[config.mk]
export PLATFORM = asap7
export DESIGN_NAME = apb_slave_regfile
export DESIGN_NICKNAME = d
export VERILOG_FILES = /design/src/rtl/apb_slave_regfile.sv
export SDC_FILE = /design/constraint.sdc
export NUM_CORES = 1
export LEC_CHECK = 0
export BUFFER_PORTS_ARGS = -buffer_cell BUFx2_ASAP7_75t_R
export CAP_MARGIN = 20
export CELL_PAD_IN_SITES_DETAIL_PLACEMENT = 1
export CELL_PAD_IN_SITES_GLOBAL_PLACEMENT = 1
export CORE_ASPECT_RATIO = 1.1
export CORE_MARGIN = 0.75
export CORE_UTILIZATION = 46
export CORNER = BC
export CTS_CLUSTER_DIAMETER = 20
export DETAILED_ROUTE_END_ITERATION = 7
export GPL_ROUTABILITY_DRIVEN = 0
export GPL_TIMING_DRIVEN = 0
export PLACE_DENSITY_LB_ADDON = 0.1
export SLEW_MARGIN = 20
export SYNTH_ARGS = -nofsm -noshare
export SYNTH_HDL_FRONTEND = slang
export SYNTH_SLANG_ARGS = --single-unit
[constraint.sdc]
# times in ps, capacitances in fF
create_clock -name PCLK -period 1240 [get_ports PCLK]
set_input_delay 248 -clock PCLK [delete_from_list [all_inputs] [get_ports PCLK]]
set_output_delay 248 -clock PCLK [all_outputs]
set_load 5 [all_outputs]
[src/rtl/apb_slave_regfile.sv]
// APB completer holding four read-only ID words and NUM_REGS-4 read/write words,
// with a fixed number of wait states per access and a completed-transfer counter.
module apb_slave_regfile #(
  parameter int          NUM_REGS    = 16,
  parameter int          WAIT_CYCLES = 1,
  parameter logic [31:0] ID0         = 32'h00000309,
  parameter logic [31:0] ID1         = 32'h07122023,
  parameter logic [31:0] ID2         = 32'h444F4C5A,
  parameter logic [31:0] ID3         = 32'h44454E49
) (
  input  logic        PCLK,
  input  logic        PRESET,
  input  logic        PSEL,
  input  logic        PENABLE,
  input  logic        PWRITE,
  input  logic [31:0] PADDR,
  input  logic [31:0] PWDATA,
  output logic [31:0] PRDATA,
  output logic        PREADY,
  output logic        PSLVERR,
  output logic [15:0] xfer_cnt
);

  localparam logic [1:0] S_IDLE   = 2'd0;
  localparam logic [1:0] S_ACCESS = 2'd1;
  localparam logic [1:0] S_DONE   = 2'd2;

  localparam int         NUM_RW     = NUM_REGS - 4;
  localparam int         IW         = (NUM_RW > 1) ? $clog2(NUM_RW) : 1;
  localparam logic [3:0] WAIT_INIT  = 4'(WAIT_CYCLES);
  localparam logic [6:0] NUM_REGS_W = 7'(NUM_REGS);

  logic [1:0]    state;
  logic [3:0]    wait_cnt;
  logic [31:0]   addr_q;
  logic [31:0]   wdata_q;
  logic          write_q;
  logic [31:0]   rw_q [NUM_RW];

  logic [31:0]   sel_addr;
  logic          sel_write;
  logic [5:0]    sel_idx;
  logic [IW-1:0] rw_idx;
  logic          sel_err;
  logic [31:0]   sel_rdata;

  // In IDLE the live bus is decoded (zero-wait response); afterwards only the latched copy.
  always_comb begin
    sel_addr  = (state == S_IDLE) ? PADDR  : addr_q;
    sel_write = (state == S_IDLE) ? PWRITE : write_q;
    sel_idx   = sel_addr[7:2];
    rw_idx    = IW'(sel_idx - 6'd4);
    sel_err   = (sel_addr[1:0] != 2'b00) || (sel_addr[31:8] != 24'd0) ||
                ({1'b0, sel_idx} >= NUM_REGS_W) || (sel_write && (sel_idx < 6'd4));
    sel_rdata = '0;
    if (!sel_err && !sel_write) begin
      if (sel_idx < 6'd4) begin
        case (sel_idx[1:0])
          2'd0:    sel_rdata = ID0;
          2'd1:    sel_rdata = ID1;
          2'd2:    sel_rdata = ID2;
          default: sel_rdata = ID3;
        endcase
      end else begin
        sel_rdata = rw_q[rw_idx];
      end
    end
  end

  always_ff @(posedge PCLK or posedge PRESET) begin
    if (PRESET) begin
      state    <= S_IDLE;
      wait_cnt <= '0;
      addr_q   <= '0;
      wdata_q  <= '0;
      write_q  <= 1'b0;
      PRDATA   <= '0;
      PREADY   <= 1'b0;
      PSLVERR  <= 1'b0;
      xfer_cnt <= '0;
      for (int i = 0; i < NUM_RW; i++) rw_q[i] <= '0;
    end else begin
      case (state)
        S_IDLE: begin
          if (PSEL && !PENABLE) begin
            addr_q   <= PADDR;
            write_q  <= PWRITE;
            wdata_q  <= PWDATA;
            wait_cnt <= WAIT_INIT;
            if (WAIT_CYCLES == 0) begin
              PREADY  <= 1'b1;
              PSLVERR <= sel_err;
              PRDATA  <= sel_rdata;
              state   <= S_DONE;
            end else begin
              state   <= S_ACCESS;
            end
          end
        end
        S_ACCESS: begin
          if (!PSEL) begin
            state   <= S_IDLE;
            PREADY  <= 1'b0;
            PSLVERR <= 1'b0;
            PRDATA  <= '0;
          end else begin
            wait_cnt <= wait_cnt - 4'd1;
            if (wait_cnt == 4'd1) begin
              PREADY  <= 1'b1;
              PSLVERR <= sel_err;
              PRDATA  <= sel_rdata;
              state   <= S_DONE;
            end
          end
        end
        S_DONE: begin
          // Commit only if the master is still in its access phase; otherwise it is an abort.
          if (PSEL && PENABLE && PREADY) begin
            if (write_q && !PSLVERR) rw_q[rw_idx] <= wdata_q;
            xfer_cnt <= xfer_cnt + 16'd1;
          end
          state   <= S_IDLE;
          PREADY  <= 1'b0;
          PSLVERR <= 1'b0;
          PRDATA  <= '0;
        end
        default: state <= S_IDLE;
      endcase
    end
  end

endmodule
### Yosys cells after proc, flatten, opt, wreduce, memory -nomap -nowiden

Index checks and enable logic that the tools add are counted.

| cells by class | value |
|---|---|
| add/subtract/negate cells | 3 |
| magnitude comparators | 4 |
| equality and inequality tests | 8 |
| mux-type cells | 27 |
| bitwise operators | 1 |
| reduce and logical (&&, ||, !) cells | 26 |

Operator list:

| kind | count |
|---|---|
| $bwmux W384 | 1 |
| $mux W32 | 8 |
| $bmux W32 S4 | 1 |
| $demux W32 S4 | 1 |
| $pmux W31 S3 | 1 |
| $pmux W32 S2 | 1 |
| $reduce_bool A24 Y1 | 1 |
| $add A16 B1 Y16 const B | 1 |
| $mux W4 | 2 |
| $pmux W4 S2 | 1 |
| $reduce_and A2 Y1 | 4 |
| $logic_and A1 B1 Y1 | 7 |
| $ge A6 B5 Y1 const B | 1 |
| $lt A6 B3 Y1 const B | 1 |
| $mux W2 | 3 |
| $reduce_and A3 Y1 | 2 |
| $reduce_bool A2 Y1 | 3 |
| $ge A5 B5 Y1 const B | 1 |
| $lt A5 B1 Y1 const B | 1 |
| $mux W1 | 5 |
| $not A4 Y5 | 1 |
| $eq A2 B1 Y1 const B | 2 |
| $eq A2 B2 Y1 const B | 2 |
| $eq A4 B1 Y1 const B | 1 |
| 10 further kinds | 17 |

| storage, ports and cells | value |
|---|---|
| bits in registers | 505 |
| input port bits | 69 |
| output and inout bits | 50 |
| logic and storage cells | 90 |

### Longest topological paths before layout

Gate-level depths: netlist (run 1).

| depth | value |
|---|---|
| word-level depth | 12 |
| depth in mapped cells | 11 |
| gate-level depth less buffers | 7 |

### Least setup slack after synthesis (run 1)

OpenSTA, ideal clock, no wires.

| path | value |
|---|---|
| path type | input-to-reg |
| from | in PSEL |
| to | reg xfer_cnt[15] |
| library setup time | 15.3 ps |
| data arrival time | 446.2 ps |
| data required time | 1224.7 ps |
| path slack | 778.5 ps |
| stages | 7 |
| buffers on the path | 0 |
| path through | INVx1 > OR5x1 > OR5x1 > OR5x1 > OR4x2 > NOR2x1 > XNOR2x1 |

| between the ends | value |
|---|---|
| cells in the longest elaborated chain, start to end | 3 |

RTL lines:

| what | RTL line | text |
|---|---|---|
| start, declared | 13 | `input logic PSEL,` |
| $logic_and A1 B1 Y1 (2 in series) | 118 | `if (PSEL && PENABLE && PREADY) begin` |
| $reduce_and A2 Y1 (no source line) | - |  |
| end signal, assigned | 120 | `xfer_cnt <= xfer_cnt + 16'd1;` |
| end, declared | 21 | `output logic [15:0] xfer_cnt` |

Every way passes these cells.
A chain may end at the register's enable or synchronous reset.

### Worst setup path after layout (run 1)

| path | value |
|---|---|
| from | in PADDR[2] |
| to | reg PRDATA[6] |

| between the ends | value |
|---|---|
| cells in the longest elaborated chain, start to end | 11 |
| elaborated cells on any way between the ends | 22 |
| those cells by class | add/sub (1); order compare (2); eq/ne (2); mux (10); bitwise (1); reduce/logical (6) |

RTL lines:

| what | RTL line | text |
|---|---|---|
| start, declared | 16 | `input logic [31:0] PADDR,` |
| $mux W32 (*) | 49 | `sel_addr = (state == S_IDLE) ? PADDR : addr_q;` |
| $sub A4 B3 Y4 | 52 | `rw_idx = IW'(sel_idx - 6'd4);` |
| $not A4 Y5 (not written as such) | 65 | `sel_rdata = rw_q[rw_idx];` |
| $bmux W32 S4 | 65 |  |
| $mux W32 (not written as such) (2 in series) | 65 |  |
| $mux W32 | 57 | `if (sel_idx < 6'd4) begin` |
| $mux W32 (*) | 56 | `if (!sel_err && !sel_write) begin` |
| $mux W32 (*) | 108 | `if (wait_cnt == 4'd1) begin` |
| $mux W32 (*) | 101 | `if (!PSEL) begin` |
| $pmux W32 S2 (*) | 83 | `case (state)` |
| end signal, assigned | 93 | `PRDATA <= sel_rdata;` |
| end signal, assigned | 111 | `PRDATA <= sel_rdata;` |
| end, declared | 18 | `output logic [31:0] PRDATA,` |

Mark *: on every way between the ends. The rest lies on a longest branch, timed or not. The select of a mux whose other input is x is not followed.

==> run summary, run 1 <==
status -> complete, no violations
die height -> 30.9 um
Clock Latency Late Sink -> 79 ps
slowest stage cell on the critical path -> BUFx2
# H-tree levels -> 1
M4 wire length -> 1330 um
global-route wire length before repair -> 15800 um
FFs w/ async S/R, synth -> 1.00
post-DR wirelength/cell -> 3.61 um
Cell Rows -> 108
maximum fanout along the worst path -> 10
clk sink count -> 505
Pleak -> 232 nW
initial drt markers -> 640
Slew HR -> 0.629
P per Cell Area -> 4340 mW/mm^2
final setup violation count -> 0
Critical Path AT -> 484 ps
largest cells by area after synthesis -> DFFASRHQNx1 53%, AOI21x1 12%, AND2x2 7.3%
layout net count -> 2915
Bufs on Longest Clock Path -> 3
CP Class -> input pin to register
Peak VDD IR -> 0.00263 V
CTS tree -> built
Worst setup SP type -> input pin
hold crit path type -> register to register
post-synthesis sequential area ratio -> 0.530
final hold vios -> 0
Total Power -> 1.80 mW
Crit path top cell by count -> BUFx2
PortBufs -> 118
fin crit share -> 0.344
Yosys reg bits -> 505
RSZ-0062 raised after global routing -> no
Worst Tran Pin Value -> 119 ps
Fill cells -> 4965
Post-Synthesis Cells -> 2183
post-layout util -> 0.532
top cell type's share of synthesized area -> 0.530
M3 routed WL -> 5850 um
Synth Flop Type -> DFFASRHQNx1
Critical Path Sink Type -> register
initial core utilization -> 0.464
GR Util All Layers -> 0.153
post-route ant nets -> 0
Pins Over Slew Limit -> 0
CTS resizes -> 0
maximum number of pins on one net before global-route repair -> 50
GR Overflow Total -> 0
Max-cap violations -> 0
syn_area_per_cell -> 0.165 um^2
root buf cell -> BUFx8
Area growth syn-to-layout -> 14.8%
FMAX -> 2340 MHz
Unique masters post-synth -> 38
# diodes -> 0
Die W -> 28.2 um
share of layout cells above drive strength 1 -> 0.343
critical path cell sequence -> BUFx2, INVx1, OR3x1, AND2x2, BUFx2, BUFx2, BUFx2, OA22x2, AO21x1, AND3x1, OAI21x1
Final min period -> 426 ps
critical path's largest stage delay -> 38 ps
HPWL Detailed -> 7760 um
Reg clk slew, reported paths -> 14 ps
post-synthesis cell area -> 361 um^2
worst clock skew -> 11.3 ps
router iterations before antenna repair -> 4
hold buffer count at CTS -> 0
Yosys Warn Count -> 1
DRC -> 0
Die ar. -> 871 um^2
# Post-CTS Setup Buffers -> 0
WL M2 -> 3780 um
CTS Buf Count -> 27
DR vias/cell -> 8.32
Top Ports -> 119
Vias -> 26100
Routed WL -> 11300 um
cell taking the most area after synthesis -> DFFASRHQNx1
vias in the first global route -> 23200
core box area -> 778 um^2
CP required -> 1297 ps
final cells by class:
type / instances / area [um^2] / area share
flip-flops and latches: 505 / 191 / 0.462
multi-input cells: 1410 / 152 / 0.366
tie cells: 505 / 22.1 / 0.0533
plain buffers: 202 / 15.0 / 0.0362
repair buffers: 130 / 12.5 / 0.0301
clock buffers: 39 / 10.2 / 0.0247
well taps: 271 / 7.90 / 0.0191
inverters: 65 / 2.87 / 0.00693
clock inverters: 8 / 0.612 / 0.00148
critical path: cells and delay by family:
family / cells / cell delay, ps
buffers and inverters: 5 / 112
AND/OR/NAND/NOR: 3 / 59
AO/OA/AOI/OAI: 3 / 52
cell families (layout without fill, tap and decap cells):
kind of cell | after synthesis | after routing | synth area share
xor gates and xnor gates | 14 | 14 | 0.00626
other | 1 | 505 | 0.000121
and+or+nand+nor | 605 | 605 | 0.150
DFF | 505 | 505 | 0.530
buffers and inverters | 267 | 444 | 0.0494
AOI/OAI and AO/OA | 791 | 791 | 0.263
Yosys cell counts, types with 30 or more instances:
library cell  number
NAND2x1           78
AO21x1            56
INVx1             65
AND2x2           303
BUFx2            190
OAI22x1           70
OA21x2           106
OA211x2           30
DFFASRHQNx1      505
OA22x2           106
AOI21x1          386
AND3x1           119
through the flow:
step           hold slack [ps]  area (um^2)  setup TNS, ps  setup WS, ps  cells
2_1_floorplan             37.3          383              0          19.9   2687
3_3_place_gp              38.4          399        -126177          -318   3076
3_5_place_dp              38.6          403              0           747   3088
4_1_cts                   38.7          414              0           819   3135
5_1_grt                   39.4          414              0           816   3135
6_report                  38.4          414              0           814   3135
layer usage:
| metal | GRT usage | vias to the layer above | share of wire |
|---|---|---|---|
| M1 | - | 8395 | - |
| M2 | 0.350 | 15500 | 0.33 |
| M3 | 0.330 | 1918 | 0.52 |
| M4 | 0.0364 | 206 | 0.12 |
| M5 | 0.0308 | 2 | 0.030 |
| M6 | 0 | 2 | 0 |
| M7 | 0.000699 | - | 0.00053 |
final timing paths:
check                                       from                    end  slack [ps]  depth (start not counted)
min reg2reg                PRDATA[2]$_DFFE_PP0P_  PRDATA[2]$_DFFE_PP0P_          38                          1
max in group asynchronous                 PRESET  rw_q[164]$_DFFE_PP0P_         864                          6
max                                     PADDR[2]  PRDATA[6]$_DFFE_PP0P_         814                         11
min in group asynchronous                 PRESET  rw_q[107]$_DFFE_PP0P_         179                          2
min                        PRDATA[2]$_DFFE_PP0P_  PRDATA[2]$_DFFE_PP0P_          38                          1
max reg2reg                 state[1]$_DFFE_PP0P_  rw_q[132]$_DFFE_PP0P_         889                         10
flip-flops by register name, summed over array words and instances, names as in the netlist:
signal,cells
PSLVERR,1
rw_q,384
PRDATA,32
PREADY,1
addr_q,32
xfer_cnt,16
wait_cnt,4
wdata_q,32
write_q,1
state,2
power by group:
group	leakage [nW]	internal, mW	switching, mW	total (mW)
clock network	10.5	0.235	0.222	0.458
registers	63.9	0.585	0.0441	0.629
logic	158	0.294	0.419	0.713
layout by cell type (no fill, tap or decap), drive strengths merged:
cell type  synthesis  routed
OA22             106     106
NAND3              3       3
AO32               4       4
AND2             303     303
OA211             30      30
OA222             11      11
NOR2               9       9
OR3               26      26
AND5               3       3
XNOR2             13      13
AO21              56      56
BUF              202     371
AO22               7       7
DFFASRHQN        505     505
INV               65      73
AND4              11      11
OR4               19      19
AOI22              1       1
XOR2               1       1
OR2               25      25
AOI21            386     386
OAI21             13      13
OAI22             70      70
NOR3               4       4
OR5                3       3
AND3             119     119
OA21             106     106
NAND2             80      80
TIEHI              1     505
AO221              1       1
(Power assumes the default switching activity.)
==> inputs of run 2 (changes only) <==
Settings changed: ABC_AREA set to 1.
Clock period 1240 ps to 340 ps, I/O delays scaled along.
==> run summary, run 2 <==
Worst setup SP type -> register (was input pin)
maximum fanout along the worst path -> 10 (unchanged)
non-filler cells, final -> 3785 (was 3135)
largest cells by area after synthesis -> DFFASRHQNx1 49%, NOR2x1 13%, AO21x1 11% (was DFFASRHQNx1 53%, AOI21x1 12%, AND2x2 7.3%)
CP required -> 400 ps (was 1297 ps)
global-route wire length before repair -> 15800 um (about the same)
setup TNS -> 0 ps (unchanged)
worst clock skew -> 10.1 ps (was 11.3 ps)
Yosys reg bits -> 505 (unchanged)
placed cell count -> 3663 (was 3088)
# diodes -> 0 (unchanged)
GR Util All Layers -> 0.136 (was 0.153)
final setup violation count -> 0 (unchanged)
top cell type's share of synthesized area -> 0.488 (was 0.530)
Cell Rows -> 113 (was 108)
Setup WS pre-CTS -> 1.74 ps (was 747 ps)
post-route ant nets -> 0 (unchanged)
Slew HR -> 0.113 (was 0.629)
Vias -> 27900 (was 26100)
Unique masters post-synth -> 29 (was 38)
Routed WL -> 10700 um (was 11300 um)
Die W -> 29.3 um (was 28.2 um)
post-layout util -> 0.531 (was 0.532)
cell family with the largest share of critical-path delay -> buffers and inverters (unchanged)
most frequent cell after synthesis -> NOR2x1 (was DFFASRHQNx1)
critical path cell sequence -> BUFx3, BUFx4f, AND2x2, AOI21x1, NOR2x2, INVx2, BUFx2, OAI22x1, OAI21x1, NAND2x1, NOR2x1, OAI21x1 (was BUFx2, INVx1, OR3x1, AND2x2, BUFx2, BUFx2, BUFx2, OA22x2, AO21x1, AND3x1, OAI21x1)
Pleak -> 233 nW (was 232 nW)
Crit path buffers/inverters -> 4 (was 5)
post-synthesis sequential area ratio -> 0.488 (was 0.530)
P per Cell Area -> 15700 mW/mm^2 (was 4340 mW/mm^2)
Crit path top cell by count -> OAI21x1 (was BUFx2)
Final min period -> 334 ps
post-synthesis cell area -> 392 um^2 (was 361 um^2)
FFs w/ async S/R, synth -> 1.00 (unchanged)
Critical Path AT -> 393 ps (was 484 ps)
die height -> 32.1 um (was 30.9 um)
DRC -> 0 (unchanged)
worst r2r src -> state[1]$_DFFE_PP0P_ (unchanged)
Final Worst Setup Slack -> 6.48 ps (was 814 ps)
commonest non-fill, non-tap cells in the layout -> 584 x NOR2x1, 505 x DFFASRHQNx1, 505 x TIEHIx1 (was 505 x DFFASRHQNx1, 505 x TIEHIx1, 386 x AOI21x1)
Worst Tran Pin Value -> 284 ps (was 119 ps)
Die ar. -> 942 um^2 (was 871 um^2)
initial drt markers -> 470 (was 640)
# H-tree levels -> 1 (unchanged)
FMAX -> 3000 MHz
Bufs on Longest Clock Path -> 3 (unchanged)
Min-Delay Path Depth -> 2 (was 1)
commonest non-fill, non-tap cell in the layout -> NOR2x1
critical path's largest stage delay -> 42 ps (was 38 ps)
root buf cell -> BUFx8 (unchanged)
depth of the worst register-to-register path -> 12 (was 10)
maximum number of pins on one net before global-route repair -> 118 (was 50)
Pins Over Slew Limit -> 0 (unchanged)
number of flip-flops in the largest register -> 384 (unchanged)
post-DR wirelength/cell -> 2.83 um (was 3.61 um)
slowest stage cell on the critical path -> BUFx2 (unchanged)
PortBufs -> 118 (unchanged)
min-delay src -> PADDR[6] (was PRDATA[2]$_DFFE_PP0P_)
Largest Register -> rw_q (unchanged)
Max-cap violations -> 0 (unchanged)
Area growth syn-to-layout -> 14.9% (was 14.8%)
status -> complete, no violations (unchanged)
CTS Buf Count -> 27 (unchanged)
most frequent cells after synthesis -> 584 x NOR2x1, 505 x DFFASRHQNx1, 473 x AO21x1 (was 505 x DFFASRHQNx1, 386 x AOI21x1, 303 x AND2x2)
RSZ-0062 raised after global routing -> no (unchanged)
CP Class -> register to register (was input pin to register)
Peak VDD IR -> 0.00706 V (was 0.00263 V)
Top Ports -> 119 (unchanged)
layout net count -> 3552 (was 2915)
Critical R2R Capture -> PRDATA[20]$_DFFE_PP0P_ (was rw_q[132]$_DFFE_PP0P_)
cell taking the most area after synthesis -> DFFASRHQNx1 (unchanged)
GR Overflow Total -> 0 (unchanged)
core box area -> 848 um^2 (was 778 um^2)
DR vias/cell -> 7.37 (was 8.32)
hold crit path type -> input pin to register (was register to register)
syn_area_per_cell -> 0.142 um^2 (was 0.165 um^2)
vias in the first global route -> 26000 (was 23200)
final hold vios -> 0 (unchanged)
fin crit share -> 0.981
Clock Latency Late Sink -> 80 ps (was 79 ps)
CTS tree -> built (unchanged)
reg2reg setup slack -> 6 ps (was 889 ps)
Critical Path Sink Type -> register (unchanged)
router iterations before antenna repair -> 4 (unchanged)
HPWL Detailed -> 8140 um (was 7760 um)
clk sink count -> 505 (unchanged)
hold endpoint -> addr_q[6]$_DFFE_PP0P_ (was PRDATA[2]$_DFFE_PP0P_)
initial core utilization -> 0.462 (was 0.464)
share of layout cells above drive strength 1 -> 0.156 (was 0.343)
Reg clk slew, reported paths -> 15 ps (was 14 ps)
Synth Flop Type -> DFFASRHQNx1 (unchanged)
Yosys Warn Count -> 1 (unchanged)
Post-Synthesis Cells -> 2754 (was 2183)
run 2: cell types whose count changed in the layout (fill, tap and decap cells not counted), moves of 43 or more:
cell	before	now
NOR2x1	9	584
AO21x1	56	473
AND2x2	303	16
AOI21x1	386	101
INVx1	64	349
OAI21x1	13	210
AND3x1	119	7
OA22x2	106	0
OA21x2	106	43
AOI22x1	1	61
BUFx3	10	53
run 2: worst max-delay path by stage:
stage | start | endpoint | slack (ps) | cells after the start
after detailed placement | PADDR[2] | PRDATA[15]$_DFFE_PP0P_ | 2 | 11
final | state[1]$_DFFE_PP0P_ | PRDATA[20]$_DFFE_PP0P_ | 6 | 12
after global placement | PRESET | rw_q[80]$_DFFE_PP0P_ | -129 | 2
after CTS | state[0]$_DFFE_PP0P_ | rw_q[81]$_DFFE_PP0P_ | 4 | 11
after floorplan | PRESET | PRDATA[0]$_DFFE_PP0P_ | 33 | 1
after global routing | state[1]$_DFFE_PP0P_ | PRDATA[20]$_DFFE_PP0P_ | 0.6 | 12
run 2: through the flow:
step	power, mW	hold slack (ps)	cell area (um^2)
6_report	7.08	3.82	450
4_1_cts	7.06	0.0670	448
3_3_place_gp	5.43	40.1	431
3_5_place_dp	5.43	41.6	433
5_1_grt	7.29	1.15	450
2_1_floorplan	4.86	38.8	414
run 2: per-layer routing:
| metal | track usage | vias to the layer above | routed length, um |
|---|---|---|---|
| M7 | 0 | - | 0 |
| M6 | 0 | 0 | 0 |
| M5 | 0.0115 | 0 | 120 |
| M4 | 0.0175 | 97 | 913 |
| M3 | 0.307 | 1575 | 5760 |
| M2 | 0.320 | 16400 | 3920 |
| M1 | - | 9779 | - |
run 2: layout make-up:
cell class	count	area, um^2
Multi-Input combinational cell	1693	170
Fill cell	5821	398
Timing Repair Buffer	196	16.9
Inverter	354	15.7
Tie cell	505	22.1
Tap cell	283	8.25
Buffer	201	15.5
Sequential cell	505	191
Clock buffer	34	9.36
Clock inverter	14	1.53
run 2: kinds of logic after synthesis:
logic type / count (synthesis) / synth area share
and+or+nand+nor: 745 / 0.177
DFF: 505 / 0.488
other: 1 / 0.000112
AOI/OAI and AO/OA: 937 / 0.251
buffers and inverters: 555 / 0.0789
xor gates and xnor gates: 11 / 0.00450
run 2: what timing repair did:
action,in CTS,in global routing
setup buffers,2,7
pin swaps,1,0
endpoints found under the setup margin,2,42
cloned,0,0
resized for setup,0,3
endpoints found under the hold margin,75,1
hold buffers,60,1
run 2: report_power, final:
part | leakage (nW) | switching (mW) | internal [mW] | total [mW]
registers | 63.5 | 0.124 | 2.14 | 2.26
logic | 159 | 2.10 | 1.08 | 3.19
clock network | 10.3 | 0.828 | 0.809 | 1.64
total | 233 | 3.06 | 4.03 | 7.08
